Note: the PDK is modified. The flow below ran on ASAP7 with modified .lib files, in which the cells' delays, pin capacitances and power were randomly rescaled. The results are therefore not those of the original ASAP7. The other PDK files (.lef, .gds, wire RC) are unchanged.

### src/rtl/lh_stream_buffer_if.sv
// Producer/consumer handshake bundle for lh_stream_buffer.
// slave = buffer side, master = the environment driving it.
interface lh_stream_buffer_if #(
  parameter int DATA_W = 16,
  parameter int DEPTH  = 4
);
  localparam int LW = $clog2(DEPTH) + 1;

  logic [DATA_W-1:0] In1_DATA;
  logic              In1_SEND;
  logic [15:0]       In1_COUNT;
  logic              In1_ACK;
  logic [DATA_W-1:0] Out1_DATA;
  logic              Out1_SEND;
  logic              Out1_RDY;
  logic              Out1_ACK;
  logic [15:0]       Out1_COUNT;
  logic [LW-1:0]     LEVEL;

  modport slave (
    input  In1_DATA, In1_SEND, In1_COUNT, Out1_RDY, Out1_ACK,
    output In1_ACK, Out1_DATA, Out1_SEND, Out1_COUNT, LEVEL
  );

  modport master (
    output In1_DATA, In1_SEND, In1_COUNT, Out1_RDY, Out1_ACK,
    input  In1_ACK, Out1_DATA, Out1_SEND, Out1_COUNT, LEVEL
  );
endinterface

### src/rtl/lh_stream_buffer.sv
// FIFO token buffer with arithmetic right-shift on entry and a 2-cycle start-up guard.
// Optional LH_STREAM_BUFFER_CLIP_EN: negative processed tokens are stored as 0.
module lh_stream_buffer #(
  parameter int DATA_W = 16,
  parameter int DEPTH  = 4,
  parameter int SHIFT  = 0
) (
  input logic              CLK,
  input logic              RESET,
  lh_stream_buffer_if.slave bus
);
  localparam int AW = $clog2(DEPTH);
  localparam int LW = AW + 1;
  localparam logic [LW-1:0] FULL_LVL = LW'(DEPTH);

  typedef enum logic [1:0] {GUARD_0, GUARD_1, RUN} guard_state_e;

  guard_state_e             state;
  logic                     guard;
  logic [DATA_W-1:0]        mem [DEPTH];
  logic [AW-1:0]            wr_ptr;
  logic [AW-1:0]            rd_ptr;
  logic [LW-1:0]            level;
  logic                     wr_en;
  logic                     rd_en;
  logic signed [DATA_W-1:0] shifted;
  logic [DATA_W-1:0]        proc;
  logic                     unused_inputs;

  assign shifted = $signed(bus.In1_DATA) >>> SHIFT;

`ifdef LH_STREAM_BUFFER_CLIP_EN
  assign proc = shifted[DATA_W-1] ? '0 : shifted;
`else
  assign proc = shifted;
`endif

  // Full refuses input even when a read happens in the same cycle.
  assign wr_en = guard & bus.In1_SEND & (level < FULL_LVL);
  assign rd_en = guard & bus.Out1_RDY & (level != '0);

  assign bus.In1_ACK    = wr_en;
  assign bus.Out1_SEND  = rd_en;
  assign bus.Out1_DATA  = (level != '0) ? mem[rd_ptr] : '0;
  assign bus.Out1_COUNT = 16'h1;
  assign bus.LEVEL      = level;

  assign unused_inputs = ^{bus.In1_COUNT, bus.Out1_ACK};

  always_ff @(posedge CLK or posedge RESET) begin
    if (RESET) begin
      state  <= GUARD_0;
      guard  <= 1'b0;
      wr_ptr <= '0;
      rd_ptr <= '0;
      level  <= '0;
    end else begin
      case (state)
        GUARD_0: state <= GUARD_1;
        GUARD_1: begin
          state <= RUN;
          guard <= 1'b1;
        end
        default: state <= RUN;
      endcase

      if (wr_en) wr_ptr <= wr_ptr + AW'(1);
      if (rd_en) rd_ptr <= rd_ptr + AW'(1);

      case ({wr_en, rd_en})
        2'b10:   level <= level + LW'(1);
        2'b01:   level <= level - LW'(1);
        default: level <= level;
      endcase
    end
  end

  // Storage is not reset; LEVEL and pointers alone define valid contents.
  always_ff @(posedge CLK) begin
    if (wr_en) mem[wr_ptr] <= proc;
  end
endmodule

### src/flat_wrapper.sv
// flat-port wrapper written by rule: the top's interface ports become plain ports
module lh_stream_buffer_flat 
#(
  parameter int DATA_W = 16,
  parameter int DEPTH  = 4,
  parameter int SHIFT  = 0
)
  (CLK, RESET, bus_In1_DATA, bus_In1_SEND, bus_In1_COUNT, bus_Out1_RDY, bus_Out1_ACK, bus_In1_ACK, bus_Out1_DATA, bus_Out1_SEND, bus_Out1_COUNT, bus_LEVEL);
  lh_stream_buffer_if #(.DATA_W(DATA_W), .DEPTH(DEPTH)) bus_i ();
  input logic CLK;
  input logic RESET;
  input wire logic [$bits(bus_i.In1_DATA)-1:0] bus_In1_DATA;
  input wire logic [$bits(bus_i.In1_SEND)-1:0] bus_In1_SEND;
  input wire logic [$bits(bus_i.In1_COUNT)-1:0] bus_In1_COUNT;
  input wire logic [$bits(bus_i.Out1_RDY)-1:0] bus_Out1_RDY;
  input wire logic [$bits(bus_i.Out1_ACK)-1:0] bus_Out1_ACK;
  output wire logic [$bits(bus_i.In1_ACK)-1:0] bus_In1_ACK;
  output wire logic [$bits(bus_i.Out1_DATA)-1:0] bus_Out1_DATA;
  output wire logic [$bits(bus_i.Out1_SEND)-1:0] bus_Out1_SEND;
  output wire logic [$bits(bus_i.Out1_COUNT)-1:0] bus_Out1_COUNT;
  output wire logic [$bits(bus_i.LEVEL)-1:0] bus_LEVEL;
  assign bus_i.In1_DATA = bus_In1_DATA;
  assign bus_i.In1_SEND = bus_In1_SEND;
  assign bus_i.In1_COUNT = bus_In1_COUNT;
  assign bus_i.Out1_RDY = bus_Out1_RDY;
  assign bus_i.Out1_ACK = bus_Out1_ACK;
  assign bus_In1_ACK = bus_i.In1_ACK;
  assign bus_Out1_DATA = bus_i.Out1_DATA;
  assign bus_Out1_SEND = bus_i.Out1_SEND;
  assign bus_Out1_COUNT = bus_i.Out1_COUNT;
  assign bus_LEVEL = bus_i.LEVEL;
  lh_stream_buffer #(.DATA_W(DATA_W), .DEPTH(DEPTH), .SHIFT(SHIFT)) u_core (.CLK(CLK), .RESET(RESET), .bus(bus_i));
endmodule
### config.mk
export PLATFORM = asap7
export DESIGN_NAME = lh_stream_buffer_flat
export DESIGN_NICKNAME = d
export VERILOG_FILES = /design/src/rtl/lh_stream_buffer_if.sv /design/src/rtl/lh_stream_buffer.sv /design/src/flat_wrapper.sv
export SDC_FILE = /design/constraint.sdc
export NUM_CORES = 1
export LEC_CHECK = 0
export BUFFER_PORTS_ARGS = -buffer_cell BUFx2_ASAP7_75t_R
export CORE_MARGIN = 1.2
export CORE_UTILIZATION = 40
export CORNER = WC
export CTS_CLUSTER_SIZE = 8
export DETAILED_ROUTE_END_ITERATION = 8
export GPL_TIMING_DRIVEN = 0
export PLACE_DENSITY_LB_ADDON = 0.08
export SYNTH_ARGS = -nofsm -noshare
export SYNTH_HDL_FRONTEND = slang
export SYNTH_SLANG_ARGS = --single-unit
export WC_NLDM_LIB_FILES = /design/modified/asap7sc7p5t_AO_RVT_SS_nldm_211120.lib /design/modified/asap7sc7p5t_INVBUF_RVT_SS_nldm_220122.lib /design/modified/asap7sc7p5t_OA_RVT_SS_nldm_211120.lib /design/modified/asap7sc7p5t_SIMPLE_RVT_SS_nldm_211120.lib /design/modified/asap7sc7p5t_SEQ_RVT_SS_nldm_220123.lib
### constraint.sdc
# times in ps, capacitances in fF
create_clock -name CLK -period 237 [get_ports CLK]
set_input_delay 23.7 -clock CLK [delete_from_list [all_inputs] [get_ports CLK]]
set_output_delay 23.7 -clock CLK [all_outputs]
set_load 1 [all_outputs]
### asap7_excerpts/config.mk
# From asap7/config.mk (excerpt)
# The design's config.mk overrides what is set with ?=.
export DONT_USE_CELLS          = *x1p*_ASAP7* *xp*_ASAP7*
export DONT_USE_CELLS          += SDF* ICG*
export PLACE_DENSITY ?= 0.60
export MIN_ROUTING_LAYER       ?= M2
export MIN_CLK_ROUTING_LAYER   ?= M4
export MAX_ROUTING_LAYER       ?= M7
### asap7_excerpts/tech.lef
# From asap7/lef/asap7_tech_1x_201209.lef (excerpt)
LAYER M1
  TYPE ROUTING ;
  DIRECTION VERTICAL ;
  PITCH 0.036 ;
  WIDTH 0.018 ;
END M1
LAYER M2
  TYPE ROUTING ;
  DIRECTION HORIZONTAL ;
  WIDTH 0.018 ;
  PITCH 0.045 0.036 ;
END M2
LAYER M3
  TYPE ROUTING ;
  DIRECTION VERTICAL ;
  PITCH 0.036 ;
  WIDTH 0.018 ;
END M3
LAYER M4
  TYPE ROUTING ;
  DIRECTION HORIZONTAL ;
  PITCH 0.048 ;
  WIDTH 0.024 ;
END M4
LAYER M5
  TYPE ROUTING ;
  DIRECTION VERTICAL ;
  PITCH 0.048 ;
  WIDTH 0.024 ;
END M5
LAYER M6
  TYPE ROUTING ;
  DIRECTION HORIZONTAL ;
  PITCH 0.064 ;
  WIDTH 0.032 ;
END M6
LAYER M7
  TYPE ROUTING ;
  DIRECTION VERTICAL ;
  PITCH 0.064 ;
  WIDTH 0.032 ;
  TYPE ROUTING ;
  DIRECTION VERTICAL ;
END M7
# From asap7/lef/asap7sc7p5t_28_R_1x_220121a.lef (excerpt)
SITE asap7sc7p5t
  CLASS CORE ;
  SIZE 0.054 BY 0.270 ;
END asap7sc7p5t
### asap7_excerpts/setRC.tcl
# From asap7/setRC.tcl (excerpt)
# Resistance in kohm and capacitance in fF, per um of wire. Final timing uses extracted values instead.
set_layer_rc -layer M2 -resistance 4.62311E-02 -capacitance 1.84542E-01
set_layer_rc -layer M3 -resistance 3.63251E-02 -capacitance 1.53955E-01
set_layer_rc -layer M4 -resistance 2.03083E-02 -capacitance 1.89434E-01
set_layer_rc -layer M5 -resistance 1.93005E-02 -capacitance 1.71593E-01
set_layer_rc -layer M6 -resistance 1.18619E-02 -capacitance 1.76146E-01
set_layer_rc -layer M7 -resistance 1.25311E-02 -capacitance 1.47030E-01
set_wire_rc -signal -resistance 3.23151E-02 -capacitance 1.73323E-01
set_wire_rc -clock -resistance 5.13971E-02 -capacitance 1.44549E-01
### asap7_excerpts/modified/cells.lib
/* modified .lib (not the original values) */
/* An excerpt, not the whole library; the values are the modified ones that the flow read. Cells:
   for some kinds of gate, the type with the most instances after synthesis of the first run. It
   also covers part of the worst setup path after synthesis of the first run. Some of that path's
   arcs have their delay table, with only the index points near the path's slews and loads. Where
   several tables fit an arc's edges, the slowest sets its delay; tables that set no delay on this
   path are left out. Further tables are examples, with their first few index points only. Units and
   nominal conditions, the same in each file, are given once. Other cells, attributes and tables are
   omitted. */
/* /design/modified/asap7sc7p5t_AO_RVT_SS_nldm_211120.lib (modified) */
library (asap7sc7p5t_AO_RVT_SS_nldm_211120) {
  delay_model : table_lookup;
  capacitive_load_unit (1,ff);
  leakage_power_unit : "1pW";
  time_unit : "1ps";
  voltage_unit : "1V";
  nom_voltage : 0.63;
  lu_table_template (delay_template_7x7_x1) {
    variable_1 : input_net_transition;
    variable_2 : total_output_net_capacitance;
  }
  cell (AO21x1_ASAP7_75t_R) {
    area : 0.08748;
    leakage_power () {
      value : 2824.16;
    }
    pin (Y) {
      direction : output;
      function : "(A1 * A2) + (B)";
      max_capacitance : 46.08;
      timing () {
        related_pin : "A1";
        timing_sense : positive_unate;
        timing_type : combinational;
        cell_rise (delay_template_7x7_x1) {
          index_1 ("5, 10");
          index_2 ("0.72, 1.44");
          values ( \
            "21.8321, 26.4778", \
            "22.9493, 27.5977" \
          );
        }
      }
    }
    pin (A1) {
      direction : input;
      capacitance : 0.355009;
    }
    pin (A2) {
      direction : input;
      capacitance : 0.364494;
    }
    pin (B) {
      direction : input;
      capacitance : 0.365107;
    }
  }
}
/* /design/modified/asap7sc7p5t_INVBUF_RVT_SS_nldm_220122.lib (modified) */
library (asap7sc7p5t_INVBUF_RVT_SS_nldm_211120) {
  lu_table_template (delay_template_7x7_x1) {
    variable_1 : input_net_transition;
    variable_2 : total_output_net_capacitance;
  }
  cell (BUFx12f_ASAP7_75t_R) {
    area : 0.26244;
    pin (Y) {
      direction : output;
      function : "A";
      max_capacitance : 368.64;
      timing () {
        related_pin : "A";
        timing_sense : positive_unate;
        timing_type : combinational;
        cell_rise (delay_template_7x7_x1) {
          index_1 ("10, 20, 40, 80");
          index_2 ("5.76, 11.52");
          values ( \
            "21.9081, 25.6892", \
            "25.4001, 29.1566", \
            "31.632, 35.4233", \
            "40.4285, 44.3327" \
          );
        }
      }
    }
    pin (A) {
      direction : input;
      capacitance : 1.76239;
    }
  }
  cell (BUFx2_ASAP7_75t_R) {
    area : 0.0729;
    leakage_power () {
      value : 3338.04;
    }
    pin (Y) {
      direction : output;
      function : "A";
      max_capacitance : 92.16;
    }
    pin (A) {
      direction : input;
      capacitance : 0.410265;
    }
  }
  cell (INVx1_ASAP7_75t_R) {
    area : 0.04374;
    leakage_power () {
      value : 1223.38;
    }
    pin (Y) {
      direction : output;
      function : "!A";
      max_capacitance : 46.08;
    }
    pin (A) {
      direction : input;
      capacitance : 0.538252;
    }
  }
  cell (INVx6_ASAP7_75t_R) {
    area : 0.11664;
    pin (Y) {
      direction : output;
      function : "!A";
      max_capacitance : 368.64;
      timing () {
        related_pin : "A";
        timing_sense : negative_unate;
        timing_type : combinational;
        cell_fall (delay_template_7x7_x1) {
          index_1 ("10, 20");
          index_2 ("5.76, 11.52");
          values ( \
            "9.59705, 13.842", \
            "12.774, 17.1964" \
          );
        }
      }
    }
    pin (A) {
      direction : input;
      capacitance : 3.00568;
    }
  }
}
/* /design/modified/asap7sc7p5t_OA_RVT_SS_nldm_211120.lib (modified) */
library (asap7sc7p5t_OA_RVT_SS_nldm_211120) {
  lu_table_template (delay_template_7x7_x1) {
    variable_1 : input_net_transition;
    variable_2 : total_output_net_capacitance;
  }
  power_lut_template (power_template_7x7_x1) {
    variable_1 : input_transition_time;
    variable_2 : total_output_net_capacitance;
  }
  cell (OA21x2_ASAP7_75t_R) {
    area : 0.10206;
    leakage_power () {
      value : 5565.37;
    }
    pin (Y) {
      direction : output;
      function : "(A1 * B) + (A2 * B)";
      max_capacitance : 92.16;
      timing () {
        related_pin : "B";
        timing_sense : positive_unate;
        timing_type : combinational;
        when : "(A1 * !A2)";
        cell_rise (delay_template_7x7_x1) {
          index_1 ("20, 40");
          index_2 ("1.44, 2.88");
          values ( \
            "32.419, 37.7493", \
            "36.9725, 42.2997" \
          );
        }
      }
      internal_power () {
        related_pin : "B";
        when : "(!A1 * A2)";
        rise_power (power_template_7x7_x1) {
          index_1 ("5, 10, 20");
          index_2 ("1.44, 2.88, 5.76");
          values ( \
            "0.166561, 0.173878, 0.180695", \
            "0.164231, 0.17129, 0.178225", \
            "0.160295, 0.166687, 0.173612" \
          );
        }
      }
    }
    pin (A1) {
      direction : input;
      capacitance : 0.513005;
    }
    pin (A2) {
      direction : input;
      capacitance : 0.542924;
    }
    pin (B) {
      direction : input;
      capacitance : 0.531608;
    }
  }
}
/* /design/modified/asap7sc7p5t_SIMPLE_RVT_SS_nldm_211120.lib (modified) */
library (asap7sc7p5t_SIMPLE_RVT_SS_nldm_211120) {
  lu_table_template (delay_template_7x7_x1) {
    variable_1 : input_net_transition;
    variable_2 : total_output_net_capacitance;
  }
  power_lut_template (power_template_7x7_x1) {
    variable_1 : input_transition_time;
    variable_2 : total_output_net_capacitance;
  }
  cell (AND3x1_ASAP7_75t_R) {
    area : 0.08748;
    leakage_power () {
      value : 2367.25;
    }
    pin (Y) {
      direction : output;
      function : "(A * B * C)";
      max_capacitance : 46.08;
      timing () {
        related_pin : "A";
        timing_sense : positive_unate;
        timing_type : combinational;
        cell_rise (delay_template_7x7_x1) {
          index_1 ("5, 10");
          index_2 ("0.72, 1.44, 2.88");
          values ( \
            "22.0068, 26.0102, 32.9555", \
            "22.8375, 26.8173, 33.7824" \
          );
        }
      }
    }
    pin (A) {
      direction : input;
      capacitance : 0.384068;
    }
    pin (B) {
      direction : input;
      capacitance : 0.357793;
    }
    pin (C) {
      direction : input;
      capacitance : 0.35724;
    }
  }
  cell (NAND2x1_ASAP7_75t_R) {
    area : 0.08748;
    leakage_power () {
      value : 2172.39;
    }
    pin (Y) {
      direction : output;
      function : "(!A) + (!B)";
      max_capacitance : 46.08;
      timing () {
        related_pin : "B";
        timing_sense : negative_unate;
        timing_type : combinational;
        cell_rise (delay_template_7x7_x1) {
          index_1 ("10, 20, 40");
          index_2 ("0.72, 1.44");
          values ( \
            "14.7988, 20.0481", \
            "18.6009, 23.6589", \
            "24.4918, 31.151" \
          );
        }
      }
      internal_power () {
        related_pin : "B";
        rise_power (power_template_7x7_x1) {
          index_1 ("5, 10, 20");
          index_2 ("0.72, 1.44, 2.88");
          values ( \
            "0.131609, 0.135725, 0.13872", \
            "0.126204, 0.131358, 0.134928", \
            "0.122006, 0.124787, 0.129991" \
          );
        }
      }
    }
    pin (A) {
      direction : input;
      capacitance : 0.619682;
    }
    pin (B) {
      direction : input;
      capacitance : 0.619377;
    }
  }
  cell (NOR2x1_ASAP7_75t_R) {
    area : 0.08748;
    leakage_power () {
      value : 1595.99;
    }
    pin (Y) {
      direction : output;
      function : "(!A * !B)";
      max_capacitance : 46.08;
      timing () {
        related_pin : "A";
        timing_sense : negative_unate;
        timing_type : combinational;
        cell_rise (delay_template_7x7_x1) {
          index_1 ("5, 10, 20");
          index_2 ("0.72, 1.44, 2.88");
          values ( \
            "9.2035, 12.2726, 18.3437", \
            "10.2807, 13.3725, 19.4686", \
            "12.1455, 15.2604, 21.3936" \
          );
        }
      }
    }
    pin (A) {
      direction : input;
      capacitance : 0.968411;
    }
    pin (B) {
      direction : input;
      capacitance : 0.984324;
    }
  }
  cell (OR5x1_ASAP7_75t_R) {
    area : 0.11664;
    leakage_power () {
      value : 1248.33;
    }
    pin (Y) {
      direction : output;
      function : "(A) + (B) + (C) + (D) + (E)";
      max_capacitance : 46.08;
      timing () {
        related_pin : "A";
        timing_sense : positive_unate;
        timing_type : combinational;
        cell_fall (delay_template_7x7_x1) {
          index_1 ("5, 10, 20");
          index_2 ("0.72, 1.44");
          values ( \
            "41.6918, 46.7257", \
            "42.0665, 47.0908", \
            "43.175, 48.2035" \
          );
        }
      }
    }
    pin (A) {
      direction : input;
      capacitance : 0.391277;
    }
    pin (B) {
      direction : input;
      capacitance : 0.352139;
    }
    pin (C) {
      direction : input;
      capacitance : 0.350887;
    }
    pin (D) {
      direction : input;
      capacitance : 0.351924;
    }
    pin (E) {
      direction : input;
      capacitance : 0.382053;
    }
  }
  cell (TIEHIx1_ASAP7_75t_R) {
    area : 0.04374;
    leakage_power () {
      value : 2.17804;
    }
    pin (H) {
      direction : output;
      function : "1";
    }
  }
  cell (XNOR2x2_ASAP7_75t_R) {
    area : 0.16038;
    leakage_power () {
      value : 6264.72;
    }
    pin (Y) {
      direction : output;
      function : "(A * B) + (!A * !B)";
      max_capacitance : 92.16;
      timing () {
        related_pin : "A";
        timing_sense : positive_unate;
        timing_type : combinational;
        when : "B";
        cell_rise (delay_template_7x7_x1) {
          index_1 ("5, 10, 20");
          index_2 ("1.44, 2.88");
          values ( \
            "29.0033, 34.3559", \
            "30.207, 35.5614", \
            "32.5793, 37.9239" \
          );
        }
      }
    }
    pin (A) {
      direction : input;
      capacitance : 0.676643;
    }
    pin (B) {
      direction : input;
      capacitance : 0.644093;
    }
  }
}
/* /design/modified/asap7sc7p5t_SEQ_RVT_SS_nldm_220123.lib (modified) */
library (asap7sc7p5t_SEQ_RVT_SS_nldm_220123) {
  lu_table_template (delay_template_7x7) {
    variable_1 : input_net_transition;
    variable_2 : total_output_net_capacitance;
  }
  power_lut_template (passive_power_template_7x1) {
    variable_1 : input_transition_time;
  }
  cell (DFFASRHQNx1_ASAP7_75t_R) {
    area : 0.37908;
    pin (QN) {
      direction : output;
      function : "IQN";
      max_capacitance : 46.08;
      timing () {
        related_pin : "CLK";
        timing_sense : non_unate;
        timing_type : rising_edge;
        cell_rise (delay_template_7x7) {
          index_1 ("5, 10");
          index_2 ("1.44, 2.88, 5.76");
          values ( \
            "60.9856, 70.8278, 87.1175", \
            "62.341, 72.1804, 88.4694" \
          );
        }
      }
    }
    pin (CLK) {
      direction : input;
      capacitance : 0.360205;
    }
    pin (D) {
      direction : input;
      capacitance : 0.438083;
    }
    pin (RESETN) {
      direction : input;
      capacitance : 0.584341;
    }
    pin (SETN) {
      direction : input;
      capacitance : 0.85192;
    }
    ff (IQN,IQNN) {
      clear : "!SETN";
      clocked_on : "CLK";
      next_state : "!D";
      preset : "!RESETN";
    }
  }
  cell (DFFHQNx1_ASAP7_75t_R) {
    area : 0.2916;
    leakage_power () {
      value : 5100.15;
    }
    pin (QN) {
      direction : output;
      function : "IQN";
      max_capacitance : 46.08;
    }
    pin (CLK) {
      direction : input;
      capacitance : 0.37071;
      internal_power () {
        when : "(!D * !QN)";
        fall_power (passive_power_template_7x1) {
          index_1 ("5, 10, 20");
          values ( \
            "0.464841, 0.462675, 0.458455" \
          );
        }
      }
    }
    pin (D) {
      direction : input;
      capacitance : 0.435523;
    }
    ff (IQN,IQNN) {
      clocked_on : "CLK";
      next_state : "!D";
    }
  }
}
(results with the modified .lib)
-- The excerpt's cells in the synthesized netlist of the first run
- instances and area (cell ; count ; total area (um^2)):
    NAND2x1 ; 82 ; 7.173
    DFFHQNx1 ; 64 ; 18.662
    OA21x2 ; 64 ; 6.532
    BUFx2 ; 45 ; 3.280
    INVx1 ; 42 ; 1.837
    AO21x1 ; 22 ; 1.925
    NOR2x1 ; 17 ; 1.487
    DFFASRHQNx1 ; 10 ; 3.791
    BUFx12f ; 7 ; 1.837
    AND3x1 ; 4 ; 0.350
    OR5x1 ; 3 ; 0.350
    XNOR2x2 ; 2 ; 0.321
    INVx6 ; 1 ; 0.117
    TIEHIx1 ; 1 ; 0.044
    types not in the excerpt (17) ; 65 ; 7.611
    all cells ; 429 ; 55.317

-- Slew, load and delay along the worst setup path after synthesis of the first run
No wires, ideal clock.
- path type: reg2reg
- launch clock arrival: 0.0 ps
- arc by arc (cell ; timing arc ; edge in and out ; input slew (ps) ; load capacitance (fF) ; arc delay (ps) ; output arrival (ps)):
    DFFASRHQNx1 ; CLK to QN ; rise to rise ; 0.0 ; 1.76 ; 61.8 ; 61.8
    BUFx12f ; A to Y ; rise to rise ; 33.7 ; 7.09 ; 30.6 ; 92.4
    INVx6 ; A to Y ; rise to fall ; 15.5 ; 3.25 ; 9.5 ; 101.9
    OR5x1 ; A to Y ; fall to fall ; 8.5 ; 0.91 ; 43.2 ; 145.1
    BUFx6f ; A to Y ; fall to fall ; 20.1 ; 6.15 ; 31.3 ; 176.4
    BUFx12f ; A to Y ; fall to fall ; 17.0 ; 6.19 ; 27.1 ; 203.5
    NAND2x1 ; B to Y ; fall to rise ; 12.7 ; 0.53 ; 14.4 ; 218.0
    OA21x2 ; B to Y ; rise to rise ; 22.9 ; 0.44 ; 29.4 ; 247.3
- arrival time: 247.3 ps
- data required time: 216.7 ps
- path slack: -30.6 ps

(results with the modified .lib)
==> flow_summary.yaml, run 1 <==
floorplanning:
  die-area_um2: 200
  die-height_um: 14.2
  core_area_um2: 132
  rows: 42
  pin_count: 74
  start_util: 0.418
  die_w_um: 14.2
run_status:
  violations: "negative setup slack"
  status: "finished, violations left"
cells_and_area:
  layout_common_cells: "BUFx2, OA21x2, DFFHQNx1, NAND2x2, INVx1"
  fin_area_um2: 77.6
  area_growth_syn_to_layout_pct: 40.3
  nNetsFinal: 607
  diodes: 0
  mostFrequentLayoutCell: "BUFx2"
  fin_cells: 659
  drive_gt1_frac: 0.617
clock_tree:
  cts_buffer_depth: 2
  clock_latency_ps: 85
  numCtsBuffers: 9
  clk_pin_slew_worst_paths_ps: 32
  cts_sinks: 74
  ctsRootBufferMaster: "BUFx4"
  h-tree-depth: 3
  cts_tree: "done"
routing:
  postRouteAntennaNets: 0
  drc: 0
  dr.pass1.iters: 4
  num_vias: 4035
  route.m3.wl_um: 602
  wirelength_um: 1270
  drtIter0Drc: 98
  routedWlPerCell_um: 1.93
  m4_length_um: 95
  vias_per_cell: 6.12
  routedLengthm2_um: 526
  highest_layer: "M5"
hold_path:
  hp-class: "in2reg"
setup_path:
  startpoint_type: "register"
  crit_path_end_kind: "primary output"
  cp_max_fo: 9
  cp_data_arrival_time_ps: 351
  critPathKind: "reg2out"
  required_ps: 213
yosys:
  synth_area_um2: 55.3
  synth_seq_cells: 74
  synthArstFlopShare: 0.135
  synth.area.top_cells: "DFFHQNx1, NAND2x1, OA21x2"
  syn-instance-count: 429
  yosysWarnings: 1
  ys_types: 31
  syn_avg_cell_area_um2: 0.129
  synth_flop_cell: "DFFHQNx1"
  post-synth-top-area-cell: "DFFHQNx1"
  synth.top_cell.area_share: 0.337
  yosysSeqAreaShare: 0.406
timing:
  layout_worst_path_cycle_share: 1.58
  setup_viol: 92
  timing.fmax_mhz: 2670
  maxSlewViolCount: 0
  hold_viol: 0
  holdWs_ps: 5.00
  period_minus_slack_ps: 374
  slew_headroom: 0.681
  postLayoutSetupSlackWorst_ps: -137
  grt_setup_unrepaired: "yes"
  skew_ps: 5.65
  tightest_slew_ps: 102
global_route:
  grt_pass1_wl_um: 1980
  grt_util_all_layers: 0.0815
  grt_pass1_vias: 3851
  grt_overflow: 0
  grt_max_degree: 14
job:
  drv_cap: 0
place:
  placed_cells: 577
  place_congestion: 0.532
  port-buffer-count: 40
  place_ws_ps: -71.9
  dpl.hpwl_um: 800
  placed_area_um2: 63.8
pwr:
  ir_drop_v: 0.00738
  power_leakage_nw: 1910
  powerDensity_nw_per_um2: 24500
## worst max-delay path: stages (launching register included)
cell,delay [ps]
DFFASRHQNx1,72
BUFx6f,37
BUFx3,30
NAND2x1,13
OA211x2,49
OA21x2,34
BUFx2,28
## metrics by stage
| stage | util | total power (W) | setup TNS, ps |
|---|---|---|---|
| after floorplan | - | 0.00143 | -1523 |
| after detailed placement | 0.483 | 0.00160 | -3549 |
| after global routing | 0.587 | 0.00198 | -8619 |
| final | 0.587 | 0.00190 | -7620 |
| after global placement | 0.483 | 0.00159 | -3476 |
| after CTS | 0.574 | 0.00187 | -6300 |
## final timing paths
check | start | endpoint | slack [ps] | depth (start not counted)
max | u_core.rd_ptr[0]$_DFFE_PP0P_ | bus_Out1_DATA[3] | -137 | 6
min reg2reg | u_core.state[0]$_DFF_PP0_ | u_core.state[1]$_DFF_PP0_ | 60 | 1
min | bus_In1_DATA[0] | u_core.mem[1][0]$_DFFE_PP_ | 5 | 3
max reg2reg | u_core.bus.LEVEL[2]$_DFFE_PP0P_ | u_core.mem[1][12]$_DFFE_PP_ | -88 | 9
max in group asynchronous | RESET | u_core.wr_ptr[1]$_DFFE_PP0P_ | 193 | 4
min in group asynchronous | RESET | u_core.state[1]$_DFF_PP0_ | 16 | 4
## cell usage after synthesis, types with 2 or more instances
cell / number
INVx1: 42
XNOR2x2: 2
OA211x2: 32
AO21x1: 22
BUFx6f: 4
NAND2x1: 82
OA21x2: 64
NOR2x1: 17
BUFx12f: 7
OR5x1: 3
OAI21x1: 2
AND2x2: 3
BUFx2: 45
AND3x1: 4
INVx2: 2
OR3x1: 2
BUFx3: 5
DFFASRHQNx1: 10
OR4x1: 2
DFFHQNx1: 64
BUFx4f: 5
## repair_timing
action	in CTS	in global routing
endpoints found under the setup margin	90	92
pin swaps	22	4
setup buffers	32	3
gates cloned	10	1
hold endpoints to repair	75	23
gates resized for setup	130	18
hold buffers	33	11
## flip-flops by register name, summed over array words and instances (netlist names)
| name | count |
|---|---|
| u_core.rd_ptr | 2 |
| u_core.guard | 1 |
| u_core.state | 2 |
| u_core.bus.LEVEL | 3 |
| u_core.wr_ptr | 2 |
| u_core.mem | 64 |
## logic make-up (layout without fill, tap and decap cells)
kind of cell    count (synthesis)  count (layout)  synth area share
compound gates                122             122             0.230
xor+xnor                        3               3           0.00896
buf+inv                       111             233             0.159
flops                          74              74             0.406
other cells                     2              26           0.00158
simple gates                  117             117             0.195
## final cells by class
type	instances	area, µm²
inverters	45	2.16
repair buffers	129	14.4
clock inverters	5	0.365
tie cells	26	1.14
plain buffers	43	5.95
well taps	84	2.45
multi-input cells	242	27.6
clock buffers	11	1.06
flip-flops and latches	74	22.5
fillers	697	54.6
## metal layers
layer | vias up | global-route usage
M1 | 1613 | -
M2 | 2215 | 0.184
M3 | 161 | 0.157
M4 | 46 | 0.0265
M5 | 0 | 0.0331
M6 | 0 | 0
M7 | - | 0
## power breakdown
group	total [W]	internal, W	switching, W
sequential	0.000663	0.000557	0.000106
combinational	0.00109	0.000726	0.000358
clock	0.000153	0.0000621	0.0000910
No activity file was read; power rests on OpenSTA's default activity.
==> inputs of run 2 (changes only) <==
--- a/config.mk
+++ b/config.mk
@@ -5,10 +5,12 @@
 export SDC_FILE = /design/constraint.sdc
 export NUM_CORES = 1
 export LEC_CHECK = 0
+export ABC_AREA = 1
 export BUFFER_PORTS_ARGS = -buffer_cell BUFx2_ASAP7_75t_R
 export CORE_MARGIN = 1.2
 export CORE_UTILIZATION = 40
 export CORNER = WC
+export CTS_CLUSTER_DIAMETER = 20
 export CTS_CLUSTER_SIZE = 8
 export DETAILED_ROUTE_END_ITERATION = 8
 export GPL_TIMING_DRIVEN = 0
(results with the modified .lib)
==> run 2 against run 1 <==
  * The run still ends with negative setup slack unresolved
  * Clock power about the same
  * Worst setup slack improved by 18 ps
  * Combinational power down 13%
  * Sequential cell count stayed put
  * Fmax up 5.2%
  * Final cell count decreased by 2.0%
  * Critical endpoint is now bus_Out1_DATA[14]
==> flow_summary.yaml, run 2 <==
timing:
  holdWs_ps: 4.18
  layout_worst_path_cycle_share: 1.50
  timing.fmax_mhz: 2810
  skew_ps: 4.58
  postLayoutSetupSlackWorst_ps: -119
  tightest_slew_ps: 106
  slew_headroom: 0.669
  hold_viol: 0
  setup_viol: 92
  period_minus_slack_ps: 356
  grt_setup_unrepaired: "yes"
  maxSlewViolCount: 0
setup_path:
  crit_path_end_kind: "primary output"
  cp_max_fo: 5
  startpoint_type: "register"
  required_ps: 213
  cp_data_arrival_time_ps: 332
  critPathKind: "reg2out"
run_status:
  violations: "negative setup slack"
  status: "finished, violations left"
place:
  port-buffer-count: 40
  place_congestion: 0.528
  placed_cells: 564
  dpl.hpwl_um: 823
global_route:
  grt_pass1_wl_um: 1980
  grt_util_all_layers: 0.0781
  grt_pass1_vias: 3754
  grt_overflow: 0
  grt_max_degree: 12
yosys:
  yosysWarnings: 1
  synth.top_cell.area_share: 0.328
  synthArstFlopShare: 0.135
  ys_top_cells_by_count: "AO21x1, DFFHQNx1, OAI21x1"
  post-synth-top-count-cell: "AO21x1"
  yosysSeqAreaShare: 0.394
  ys_types: 23
  synth_flop_cell: "DFFHQNx1"
  synth.area.top_cells: "DFFHQNx1, NAND2x2, OAI21x1"
  post-synth-top-area-cell: "DFFHQNx1"
  synth_seq_cells: 74
  synth_area_um2: 57.0
  syn-instance-count: 414
  syn_avg_cell_area_um2: 0.138
routing:
  num_vias: 3914
  drc: 0
  postRouteAntennaNets: 0
  drtIter0Drc: 26
  route.m3.wl_um: 602
  routedLengthm2_um: 507
  m4_length_um: 86
  dr.pass1.iters: 2
  wirelength_um: 1240
  vias_per_cell: 6.06
  routedWlPerCell_um: 1.92
cells_and_area:
  finalCoreUtilization: 0.553
  drive_gt1_frac: 0.439
  mostFrequentLayoutCell: "BUFx2"
  diodes: 0
  fin_cells: 646
  nNetsFinal: 594
  regMostFlops: "u_core.mem"
  layout_common_cells: "BUFx2, AO21x1, DFFHQNx1, OAI21x1, NAND2x2"
  largest_reg_flops: 64
  area_growth_syn_to_layout_pct: 33.9
floorplanning:
  pin_count: 74
  core_area_um2: 138
  die-height_um: 14.3
  die-area_um2: 205
  start_util: 0.413
  rows: 43
  die_w_um: 14.3
clock_tree:
  clk_pin_slew_worst_paths_ps: 30
  cts_sinks: 74
  numCtsBuffers: 9
  clock_latency_ps: 84
  cts_tree: "done"
  ctsRootBufferMaster: "BUFx4"
  cts_buffer_depth: 2
  h-tree-depth: 3
pwr:
  ir_drop_v: 0.00739
  p_total_w: 0.00177
  powerDensity_nw_per_um2: 23100
  power_leakage_nw: 1930
hold_path:
  hp-class: "in2reg"
job:
  drv_cap: 0
==> run 2: cell types whose count changed in the layout (fill, tap and decap cells not counted), moves of 14 or more <==
cell     change
NOR2x2      +17
OAI21x1     +48
BUFx3       +14
OA21x2      -64
BUFx2       -21
AO21x1      +43
OA211x2     -32
NAND2x1     -22
AOI21x1     +34
==> run 2: report_power, final <==
part / switching [W] / total [W] / internal [W]
Clock: 0.0000828 / 0.000153 / 0.0000697
Combinational: 0.000394 / 0.000948 / 0.000553
Sequential: 0.0000879 / 0.000665 / 0.000577
==> run 2: final timing paths <==
path / endpoint / cells past startpoint / start / slack [ps]
min in group asynchronous: u_core.state[0]$_DFF_PP0_ / 4 / RESET / 19
max in group asynchronous: u_core.wr_ptr[1]$_DFFE_PP0P_ / 4 / RESET / 192
max reg2reg: u_core.mem[0][8]$_DFFE_PP_ / 9 / u_core.bus.LEVEL[2]$_DFFE_PP0P_ / -53
max: bus_Out1_DATA[14] / 6 / u_core.rd_ptr[0]$_DFFE_PP0P_ / -119
min reg2reg: u_core.mem[2][2]$_DFFE_PP_ / 1 / u_core.mem[2][2]$_DFFE_PP_ / 54
min: u_core.mem[3][5]$_DFFE_PP_ / 4 / bus_In1_DATA[5] / 4
==> run 2: per-layer routing <==
metal  global-route usage  share of wire  up-vias
M1                      -              -     1568
M2                  0.174           0.41     2136
M3                  0.154           0.48      170
M4                 0.0220          0.069       40
M5                 0.0306          0.038        0
M6                      0              0        0
M7                      0              0        -
==> run 2: logic make-up (layout without fill, tap and decap cells) <==
logic type	Yosys count	count (layout)	share of synthesized area
buffers and inverters	94	216	0.131
other	2	26	0.00154
flip-flops	74	74	0.394
AND/OR/NAND/NOR	90	90	0.188
XOR/XNOR	3	3	0.00845
AO/OA/AOI/OAI	151	151	0.276
==> run 2: what timing repair did <==
| action | CTS | global route |
|---|---|---|
| setup endpoints to repair | 90 | 92 |
| hold buffers | 24 | 6 |
| setup buffers | 27 | 12 |
| gates resized for setup | 106 | 28 |
| pin swaps | 9 | 15 |
| endpoints found under the hold margin | 76 | 6 |
| gates cloned | 9 | 0 |
==> run 2: worst max-delay path, cell delays in order (launching register included) <==
cell and delay (ps):
DFFASRHQNx1 83, BUFx3 39, BUFx6f 26, AO21x1 28
AO21x1 29, AOI21x1 17, BUFx3 26
==> run 2: layout make-up <==
class	count	area, µm²
Inverter	49	2.33
Multi-Input combinational cell	244	28.2
Clock buffer	14	1.37
Sequential cell	74	22.5
Timing Repair Buffer	111	12.2
Buffer	42	6.11
Tap cell	86	2.51
Fill cell	732	61.6
Tie cell	26	1.14
==> run 2: through the flow <==
stage	cell area [µm²]	setup TNS (ps)	setup slack [ps]
after global placement	63.9	-2766	-69.1
after floorplan	58.5	-706	-12.7
after detailed placement	63.9	-2862	-69.7
final	76.3	-4818	-119
after global routing	76.3	-5836	-138
after CTS	75.0	-5018	-121
==> inputs of run 3 (changes only) <==
--- a/config.mk
+++ b/config.mk
@@ -18,4 +18,5 @@
 export SYNTH_ARGS = -nofsm -noshare
 export SYNTH_HDL_FRONTEND = slang
 export SYNTH_SLANG_ARGS = --single-unit
+export TNS_END_PERCENT = 50
 export WC_NLDM_LIB_FILES = /design/modified/asap7sc7p5t_AO_RVT_SS_nldm_211120.lib /design/modified/asap7sc7p5t_INVBUF_RVT_SS_nldm_220122.lib /design/modified/asap7sc7p5t_OA_RVT_SS_nldm_211120.lib /design/modified/asap7sc7p5t_SIMPLE_RVT_SS_nldm_211120.lib /design/modified/asap7sc7p5t_SEQ_RVT_SS_nldm_220123.lib
(results with the modified .lib)
==> run 3 against run 2 <==
  * Sequential share of layout area grew 0.55 points
  * Power shrank 2.7%
  * Final cell count grew 0.93%
  * Via count shrank 0.43%
  * Critical endpoint unchanged
  * Register-to-register slack gained 6 ps
  * Clock power is essentially flat
  * Wire length shrank 3.7%
  * Largest cell class unchanged
  * The flow still finishes with violations (negative setup slack)
==> flow_summary.yaml, run 3 (synthesis results as in run 2) <==
routing:
  wirelength_um: 1200
  routedWlPerCell_um: 1.83
  postRouteAntennaNets: 0
  drc: 0
  vias_per_cell: 5.98
  dr.pass1.iters: 4
  num_vias: 3897
  drtIter0Drc: 28
setup_path:
  rr_startpoint: "u_core.bus.LEVEL[2]$_DFFE_PP0P_"
  critPathLaunch: "u_core.rd_ptr[0]$_DFFE_PP0P_"
  r2r_end: "u_core.wr_ptr[0]$_DFFE_PP0P_"
  required_ps: 213
  rrSetupSlack_ps: -47
  critPathKind: "reg2out"
  cp_data_arrival_time_ps: 328
  reg2reg_depth: 7
  startpoint_type: "register"
  crit_path_end_kind: "primary output"
  cp_max_fo: 7
place:
  dpl.hpwl_um: 802
  port-buffer-count: 40
  place_congestion: 0.536
  placed_cells: 564
cells_and_area:
  largest_reg_flops: 64
  diodes: 0
  drive_gt1_frac: 0.442
  nFillCells: 725
  nNetsFinal: 598
  mostFrequentLayoutCell: "BUFx2"
  regMostFlops: "u_core.mem"
  regArea_um2: 22.5
  area_growth_syn_to_layout_pct: 31.5
  multi_input_area_um2: 28.1
  layout_common_cells: "BUFx2, AO21x1, DFFHQNx1, OAI21x1, NAND2x2"
  fin_cells: 652
global_route:
  grt_pass1_vias: 3677
  grt_overflow: 0
  grt_util_all_layers: 0.0738
  grt_pass1_wl_um: 1880
  grt_max_degree: 13
timing:
  setup_viol: 91
  maxSlewViolCount: 0
  timing.fmax_mhz: 2840
  skew_ps: 4.62
  tightest_slew_ps: 106
  period_minus_slack_ps: 352
  postLayoutSetupSlackWorst_ps: -115
  layout_worst_path_cycle_share: 1.48
  tns_ps: -4028
  grt_setup_unrepaired: "yes"
  slew_headroom: 0.669
  hold_viol: 0
clock_tree:
  numCtsBuffers: 9
  cts_buffer_depth: 2
  ctsRootBufferMaster: "BUFx4"
  clk_pin_slew_worst_paths_ps: 29
  cts_sinks: 74
  cts_tree: "done"
  clock_latency_ps: 84
  h-tree-depth: 3
run_status:
  status: "finished, violations left"
  violations: "negative setup slack"
hold_path:
  whs_path_depth: 4
  hp-class: "in2reg"
  holdPathEnd: "u_core.mem[1][0]$_DFFE_PP_"
  holdCritStartpoint: "bus_In1_DATA[0]"
pwr:
  ir_drop_v: 0.00719
  p_total_w: 0.00172
  power_leakage_nw: 1800
  powerDensity_nw_per_um2: 22900
floorplanning:
  die-height_um: 14.3
  die_w_um: 14.3
  pin_count: 74
  start_util: 0.413
  die-area_um2: 205
  rows: 43
  core_area_um2: 138
job:
  drv_cap: 0
run 3: area by class of cell:
class,count,area share
Multi-Input combinational cell,244,0.376
Sequential cell,74,0.300
Timing Repair Buffer,114,0.143
Buffer,43,0.0824
Tap cell,86,0.0335
Inverter,49,0.0310
Tie cell,26,0.0152
Clock buffer,11,0.0148
Clock inverter,5,0.00448
run 3: power by group:
part | total [W] | switching (W) | internal, W | leakage [nW]
Combinational | 0.000899 | 0.000381 | 0.000516 | 1400
Clock | 0.000155 | 0.0000908 | 0.0000637 | 39.2
Sequential | 0.000665 | 0.0000887 | 0.000576 | 363
run 3: critical path, cell delays in order (launching register included):
cell	delay, ps
DFFASRHQNx1	86
INVx2	23
BUFx6f	31
AO21x1	28
AO21x1	30
AOI21x1	18
BUFx3	27
run 3: worst max path at each step:
stage	end	slack [ps]	cells after the start
6_report	bus_Out1_DATA[14]	-115	6
5_1_grt	bus_Out1_DATA[3]	-130	6
4_1_cts	bus_Out1_DATA[9]	-117	5
3_5_place_dp	bus_Out1_DATA[9]	-92	6
3_3_place_gp	bus_Out1_DATA[8]	-91	6
2_1_floorplan	u_core.mem[1][10]$_DFFE_PP_	-13	7
run 3: per-layer routing:
| layer | track usage | wire [µm] |
|---|---|---|
| M2 | 0.171 | 519 |
| M3 | 0.142 | 575 |
| M4 | 0.0197 | 59 |
| M5 | 0.0281 | 41 |
| M6 | 0 | 0 |
| M7 | 0 | 0 |
run 3: metrics by stage:
step / utilization / area (µm²) / hold slack (ps) / setup slack [ps]
6_report: 0.543 / 74.9 / 3.56 / -115
3_5_place_dp: 0.463 / 63.9 / 54.8 / -92.0
5_1_grt: 0.543 / 74.9 / 0.856 / -130
4_1_cts: 0.528 / 72.8 / 0.0706 / -117
3_3_place_gp: 0.463 / 63.9 / 54.3 / -91.3
2_1_floorplan: - / 58.5 / 28.7 / -12.7
run 3: what timing repair did:
| action | CTS | global route |
|---|---|---|
| cloned | 6 | 0 |
| hold buffers | 33 | 7 |
| endpoints found under the setup margin | 89 | 92 |
| resized for setup | 75 | 30 |
| hold endpoints to repair | 76 | 9 |
| setup buffers | 19 | 11 |
| pin swaps | 9 | 11 |
